## src/rtl/serial_subtractor.sv

```systemverilog
// Bit-serial WIDTH-bit subtractor: DIFF = A - B, one bit per clock, LSB first,
// built from a single full-subtractor cell and a borrow flip-flop.
module serial_subtractor #(
    parameter int WIDTH = 8
) (
    input  logic             clk,
    input  logic             rst,
    input  logic             start,
    input  logic [WIDTH-1:0] A,
    input  logic [WIDTH-1:0] B,
    output logic             busy,
    output logic             done,
    output logic [WIDTH-1:0] DIFF,
    output logic             BORROW
);

    localparam int CW = $clog2(WIDTH);
    localparam logic [CW-1:0] LAST_BIT = CW'(WIDTH - 1);

    typedef enum logic [1:0] {
        IDLE,
        BUSY,
        DONE
    } state_t;

    state_t           state;
    logic [WIDTH-1:0] a_reg;
    logic [WIDTH-1:0] b_reg;
    logic [WIDTH-1:0] res_reg;
    logic [CW-1:0]    cnt;
    logic             br;

    // Full-subtractor cell operating on the current LSBs and the stored borrow.
    logic d;
    logic br_next;
    assign d       = a_reg[0] ^ b_reg[0] ^ br;
    assign br_next = (~a_reg[0] & b_reg[0]) | (~(a_reg[0] ^ b_reg[0]) & br);

    // NOTE: every state bit here is updated with <= so all registers sample
    // pre-edge values; using = would let later lines see already-shifted data.
    always_ff @(posedge clk) begin
        if (rst) begin
            state   <= IDLE;
            a_reg   <= '0;
            b_reg   <= '0;
            res_reg <= '0;
            cnt     <= '0;
            br      <= 1'b0;
            busy    <= 1'b0;
            done    <= 1'b0;
            DIFF    <= '0;
            BORROW  <= 1'b0;
        end else begin
            case (state)
                IDLE: begin
                    if (start) begin
                        a_reg <= A;
                        b_reg <= B;
                        br    <= 1'b0;
                        cnt   <= '0;
                        busy  <= 1'b1;
                        state <= BUSY;
                    end
                end
                BUSY: begin
                    a_reg   <= a_reg >> 1;
                    b_reg   <= b_reg >> 1;
                    res_reg <= {d, res_reg[WIDTH-1:1]};
                    br      <= br_next;
                    cnt     <= cnt + CW'(1);
                    // Results are published only here, so partial sums never leak out.
                    if (cnt == LAST_BIT) begin
                        DIFF   <= {d, res_reg[WIDTH-1:1]};
                        BORROW <= br_next;
                        done   <= 1'b1;
                        busy   <= 1'b0;
                        state  <= DONE;
                    end
                end
                DONE: begin
                    done  <= 1'b0;
                    state <= IDLE;
                end
                default: begin
                    busy  <= 1'b0;
                    done  <= 1'b0;
                    state <= IDLE;
                end
            endcase
        end
    end

endmodule

```

## config.mk

```make
export PLATFORM = asap7
export DESIGN_NAME = serial_subtractor
export DESIGN_NICKNAME = d
export VERILOG_FILES = /design/src/rtl/serial_subtractor.sv
export SDC_FILE = /design/constraint.sdc
export NUM_CORES = 1
export LEC_CHECK = 0
export BUFFER_PORTS_ARGS = -buffer_cell BUFx2_ASAP7_75t_R
export CORE_MARGIN = 0.5
export CORE_UTILIZATION = 61
export CORNER = WC
export CTS_CLUSTER_SIZE = 28
export DETAILED_ROUTE_END_ITERATION = 16
export PLACE_DENSITY = 0.85
export SETUP_SLACK_MARGIN = 2.0
export SLEW_MARGIN = 20
export SYNTH_ARGS = -nofsm -noshare
export SYNTH_HDL_FRONTEND = slang
export SYNTH_SLANG_ARGS = --single-unit
```

## constraint.sdc

```tcl
# times in ps, capacitances in fF
create_clock -name clk -period 700 [get_ports clk]
set_input_delay 140 -clock clk [delete_from_list [all_inputs] [get_ports clk]]
set_output_delay 140 -clock clk [all_outputs]
set_load 2 [all_outputs]
```

==> flow_summary.toml, run 1 <==
[synth]
synthAdderAreaFrac = 0.007307
syn_area_um2 = 27.94
ys_ff_latch = 40
synth.area.top_cells = "DFFHQNx1 (42%), AOI221x1 (10%), NAND2x1 (7.2%)"
ys.flop_type = "DFFHQNx1"
synth_comb_area_leader = "compound AO/OA/AOI/OAI gates"
synth_xor_area_frac = 0
synth_compound_area_frac = 0.2912
yosys.area_share.simple = 0.1320
synthCells = 198
yosysSeqAreaShare = 0.4175
synthArstFlopShare = 0
ys_warn_count = 1
synth_cell_types = 24
syn_avg_cell_area_um2 = 0.1411
yosys.area.top_type = "DFFHQNx1"
synthesis.nets = 218
synth_top_area_frac = 0.4175

[power]
p_int_mw = 0.07394
clockPowerShare = 0.269
switching_power_mw = 0.02622
p_comb_frac = 0.147
power.density_mw_per_mm2 = 3415
power_leakage_nw = 325.5
seq_power_share = 0.584
switching_share = 0.2609
peakVddDrop_mv = 0.7366
power_mw = 0.1005

[grt]
grt_max_degree = 38
grt_use_total = 0.08956
grt_pass1_vias = 1612
grt_overflow = 0
grt_pass1_wl_um = 672

[cts]
cts_tree = "done"
cts_resized = 0
cts_sinks = 40
cts-root-buf = "BUFx2"
post_cts.repair.setup_buffers = 0
cts_inserted_buffers = 5
cts_hold_buf = 0
cts.clk_slew.worst_paths_ps = 58
htree_levels = 2
worst_skew_pair.late_latency_ps = 81
cts.path.max_buffers = 2

[placement]
gp_congestion = 0.4790
place_area_um2 = 28.34
place.port_buffers = 29
dp_hpwl_um = 264.1
dp_slack_ps = 261.6

[timing]
post-route-period-util = 0.6025
worst_pin_slew_ps = 229.8
fin_tns_setup_ps = 0
rsz0062_at_grt = "no"
slew_headroom = 0.2819
maxSlewViolCount = 0
timing.fmax_mhz = 2371
skew_ps = 9.874
hold_viol = 0
worst_slack_ps = 278.3
min_period_ps = 421.7
finalSetupViolations = 0

[die]
start_util = 0.6438
dieArea_um2 = 60.33
dieHeight_um = 7.767
die_w_um = 7.767
num_rows = 24
io_pins = 30
core_um2 = 43.39

[setup_path]
critPathTopFamily = "flip-flops"
crit_slowest_cell = "DFFHQNx1"
worstPathMaxFanout = 21
required_ps = 759
path_cells = "INVx1 > NOR3x2 > AND2x2 > OA21x2"
r2r_end = "DIFF[7]"
r2r_setup_slack_ps = 278
worst-path-buf-inv = 1
regToRegStartpoint = "state[1]"
cp-end-kind = "flop"
critPathKind = "reg -> reg"
critPathMaxStageDelay_ps = 160
reg2regPathDepth = 4
worstPathArrival_ps = 481
worst_setup_path_start_kind = "flop"

[drt]
drc = 0
wirelength_um = 377
ant_nets = 0
drt_iter0_drc = 25
viasPerCell = 6.306
wl_per_cell_um = 1.478
drtPass1Iterations = 2
via_count = 1608

[worst_hold_path]
worstHoldStart = "cnt[2]"
min_to = "cnt[2]"
holdPathStages = 1
hold_path_class = "reg -> reg"

[cells_and_area]
layout-drive-gt1-share = 0.4010
areaGrowthSynthToFinish_pct = 5.325
final_cell_mix = "DFFHQNx1 (40), BUFx2 (34), INVx1 (24)"
fin_nets = 226
antenna_cells = 0
stdcell_area_um2 = 29.42
layout_commonest_cell = "DFFHQNx1"

[job]
maxCapViolations = 0

[run_status]
status = "complete, no violations"
[worst register-to-register path, stage delays in order (launching register included)]
cell and delay (ps):
DFFHQNx1 160, INVx1 65, NOR3x2 81, AND2x2 60, OA21x2 32
[worst max-delay path by stage]
stage	from	end	slack [ps]	depth (start not counted)
2_1_floorplan	rst	DIFF[0]	346	5
5_1_grt	state[1]	DIFF[7]	261	4
3_5_place_dp	rst	res_reg[1]	262	3
6_report	state[1]	DIFF[7]	278	4
4_1_cts	state[1]	DIFF[7]	282	4
3_3_place_gp	rst	DIFF[0]	270	3
[logic make-up after synthesis]
logic type / Yosys count
buffers and inverters: 55
DFF: 40
AOI/OAI and AO/OA: 63
adders and majority gates: 1
and+or+nand+nor: 39
[cell usage after synthesis, types with 2 or more instances]
cell	n
DFFHQNx1	40
INVx1	24
NAND2x1	23
OA21x2	18
OA211x2	17
BUFx2	15
AOI221x1	14
BUFx6f	9
AO21x1	8
AND2x2	6
BUFx3	5
OR3x1	4
AO22x1	2
AOI21x1	2
NOR2x1	2
[power groups by stage]
| stage | combinational (mW) | sequential [mW] | clock [mW] |
|---|---|---|---|
| after floorplan | 0.0134 | 0.0606 | 0 |
| after global placement | 0.0138 | 0.0608 | 0 |
| after detailed placement | 0.0142 | 0.0609 | 0 |
| after CTS | 0.0142 | 0.0587 | 0.0274 |
| after global routing | 0.0156 | 0.0589 | 0.0288 |
| final | 0.0148 | 0.0587 | 0.0271 |
[routing by layer]
metal | wire, µm | share of wire | global-route usage
M2 | 147 | 0.39 | 0.1897
M3 | 191 | 0.51 | 0.1757
M4 | 25 | 0.066 | 0.03609
M5 | 12 | 0.032 | 0.03563
M6 | 0 | 0 | 0
M7 | 0 | 0 | 0
[metrics by stage]
step	cells	hold slack [ps]	utilization
finish	255	77.95	0.6781
global route	255	82.87	0.6781
CTS	253	78.68	0.6687
detailed placement	245	79.52	0.6532
global placement	245	77.42	0.6532
floorplan	198	75.02	-
[final cells by class]
class | instances | area [µm²]
Fill cell | 226 | 13.97
Multi-Input combinational cell | 103 | 12.03
Sequential cell | 40 | 11.66
Timing Repair Buffer | 31 | 2.522
Tap cell | 48 | 1.400
Inverter | 25 | 1.137
Clock buffer | 7 | 0.5978
Clock inverter | 1 | 0.07290
Power figures use the tool's default switching activity.
==> inputs of run 2 (changes only) <==
--- a/config.mk
+++ b/config.mk
@@ -7,11 +7,11 @@
 export LEC_CHECK = 0
 export BUFFER_PORTS_ARGS = -buffer_cell BUFx2_ASAP7_75t_R
 export CORE_MARGIN = 0.5
-export CORE_UTILIZATION = 61
+export CORE_UTILIZATION = 52
 export CORNER = WC
 export CTS_CLUSTER_SIZE = 28
 export DETAILED_ROUTE_END_ITERATION = 16
-export PLACE_DENSITY = 0.85
+export PLACE_DENSITY = 0.78
 export SETUP_SLACK_MARGIN = 2.0
 export SLEW_MARGIN = 20
 export SYNTH_ARGS = -nofsm -noshare
==> constraint.sdc (replaced) <==
# times in ps, capacitances in fF
create_clock -name clk -period 350 [get_ports clk]
set_input_delay 70 -clock clk [delete_from_list [all_inputs] [get_ports clk]]
set_output_delay 70 -clock clk [all_outputs]
set_load 2 [all_outputs]
==> run 2 against run 1 <==
- routed wire length fell by 0.80%
- final area grew 3.4%
- sequential power up 99%
- core utilization shrank 7.9 points
- register-to-register slack got worse by 260 ps
- critical path depth up 1
- sequential cell count unchanged
- fmax is 26% higher
- global-route usage fell by 1.7 points
- sequential share of layout area decreased by 1.3 points
- critical path type unchanged
- critical endpoint is now DIFF[2]
- largest cell class unchanged
- largest power group unchanged
- highest routed layer unchanged
==> flow_summary.toml, run 2 (same netlist as run 1, synthesis figures left out) <==
[run_status]
status = "complete, no violations"

[die]
core_um2 = 50.80
dieArea_um2 = 69.37
io_pins = 30
start_util = 0.5499
num_rows = 26
die_w_um = 8.329
dieHeight_um = 8.329

[setup_path]
r2r_end = "DIFF[2]"
r2r_setup_slack_ps = 15
cp-end-kind = "flop"
worstPathArrival_ps = 415
required_ps = 430
worst_setup_path_start_kind = "flop"
crit_slowest_cell = "DFFHQNx1"
path_cells = "OR3x1 > NOR3x2 > BUFx6f > NAND2x1 > OA211x2"
regToRegStartpoint = "cnt[2]"
critPathKind = "reg -> reg"
worstPathMaxFanout = 13
critPathMaxStageDelay_ps = 96
reg2regPathDepth = 5

[cts]
cts_sinks = 40
cts_hold_buf = 0
post_cts.repair.setup_buffers = 0
cts.clk_slew.worst_paths_ps = 57
htree_levels = 2
cts.path.max_buffers = 2
cts_resized = 0
cts_inserted_buffers = 5
worst_skew_pair.late_latency_ps = 79
cts-root-buf = "BUFx2"
cts_tree = "done"

[timing]
hold_ws_ps = 24.13
hold_viol = 0
worst_pin_slew_ps = 121.5
timing.fmax_mhz = 2981
skew_ps = 8.594
min_period_ps = 335.4
rsz0062_at_grt = "no"
finalSetupViolations = 0
post-route-period-util = 0.9584
maxSlewViolCount = 0
fin_tns_setup_ps = 0
slew_headroom = 0.6202

[grt]
grt_pass1_vias = 1548
grt_max_degree = 20
grt_overflow = 0
grt_pass1_wl_um = 633
grt_use_total = 0.07237

[drt]
wl_per_cell_um = 1.385
via_count = 1650
wl_m4_um = 24
wirelength_um = 374
wl_m2_um = 166
drtPass1Iterations = 2
ant_nets = 0
m3_length_um = 174
drc = 0
drt_iter0_drc = 18
viasPerCell = 6.111

[cells_and_area]
layout-drive-gt1-share = 0.4312
fin_nets = 237
areaGrowthSynthToFinish_pct = 8.874
layout_commonest_cell = "BUFx2"
final_cells = 270
antenna_cells = 0
fin_util = 0.5987
stdcell_area_um2 = 30.41
final_cell_mix = "BUFx2 (43), DFFHQNx1 (40), INVx1 (24)"

[worst_hold_path]
min_to = "a_reg[5]"
holdPathStages = 3
worstHoldStart = "A[5]"
hold_path_class = "in -> reg"

[placement]
gp_congestion = 0.4858
dp_hpwl_um = 267.4
dp.cells = 262
place_area_um2 = 29.52
place.port_buffers = 29

[power]
power.density_mw_per_mm2 = 7052
power_leakage_nw = 346.0
peakVddDrop_mv = 2.524

[job]
maxCapViolations = 0
-- run 2: worst max-delay path by stage --
stage,startpoint,slack [ps],end
global placement,cnt[2],25,DIFF[1]
global route,state[0],5,DIFF[1]
floorplan,state[0],5,res_reg[7]
finish,cnt[2],15,DIFF[2]
detailed placement,cnt[2],22,DIFF[1]
CTS,cnt[2],14,DIFF[2]
-- run 2: critical path, delay by kind of cell (launching register included) --
family	cells	cell delay, ps
and+or+nand+nor	3	136
AOI/OAI and AO/OA	1	52
DFF	1	96
buffers and inverters	1	48
-- run 2: area by class of cell --
type                       count  area, µm²
fill                         269      20.38
multi-input combinational    103      12.03
sequential                    40      11.66
timing repair buffer          42      3.178
tap                           52      1.516
inverter                      25      1.137
clock buffer                   8     0.8894
-- run 2: stage by stage --
stage          setup WS (ps)  power, mW
2_1_floorplan          5.174     0.1477
4_1_cts                13.95     0.2154
6_report               14.56     0.2145
3_5_place_dp           22.08     0.1510
5_1_grt                5.191     0.2203
3_3_place_gp           24.76     0.1508
-- run 2: where the power goes --
part	switching, mW	leakage (nW)	total [mW]	internal, mW
Clock	0.0336	15.1	0.0678	0.0342
Sequential	0.00377	108	0.117	0.113
Combinational	0.0151	223	0.0300	0.0147
-- run 2: layer usage --
metal	GRT usage	vias to the layer above	share of wire
M1	-	692	-
M2	0.1766	863	0.44
M3	0.1301	76	0.47
M4	0.02609	19	0.064
M5	0.02221	0	0.024
M6	0	0	0
M7	0	-	0
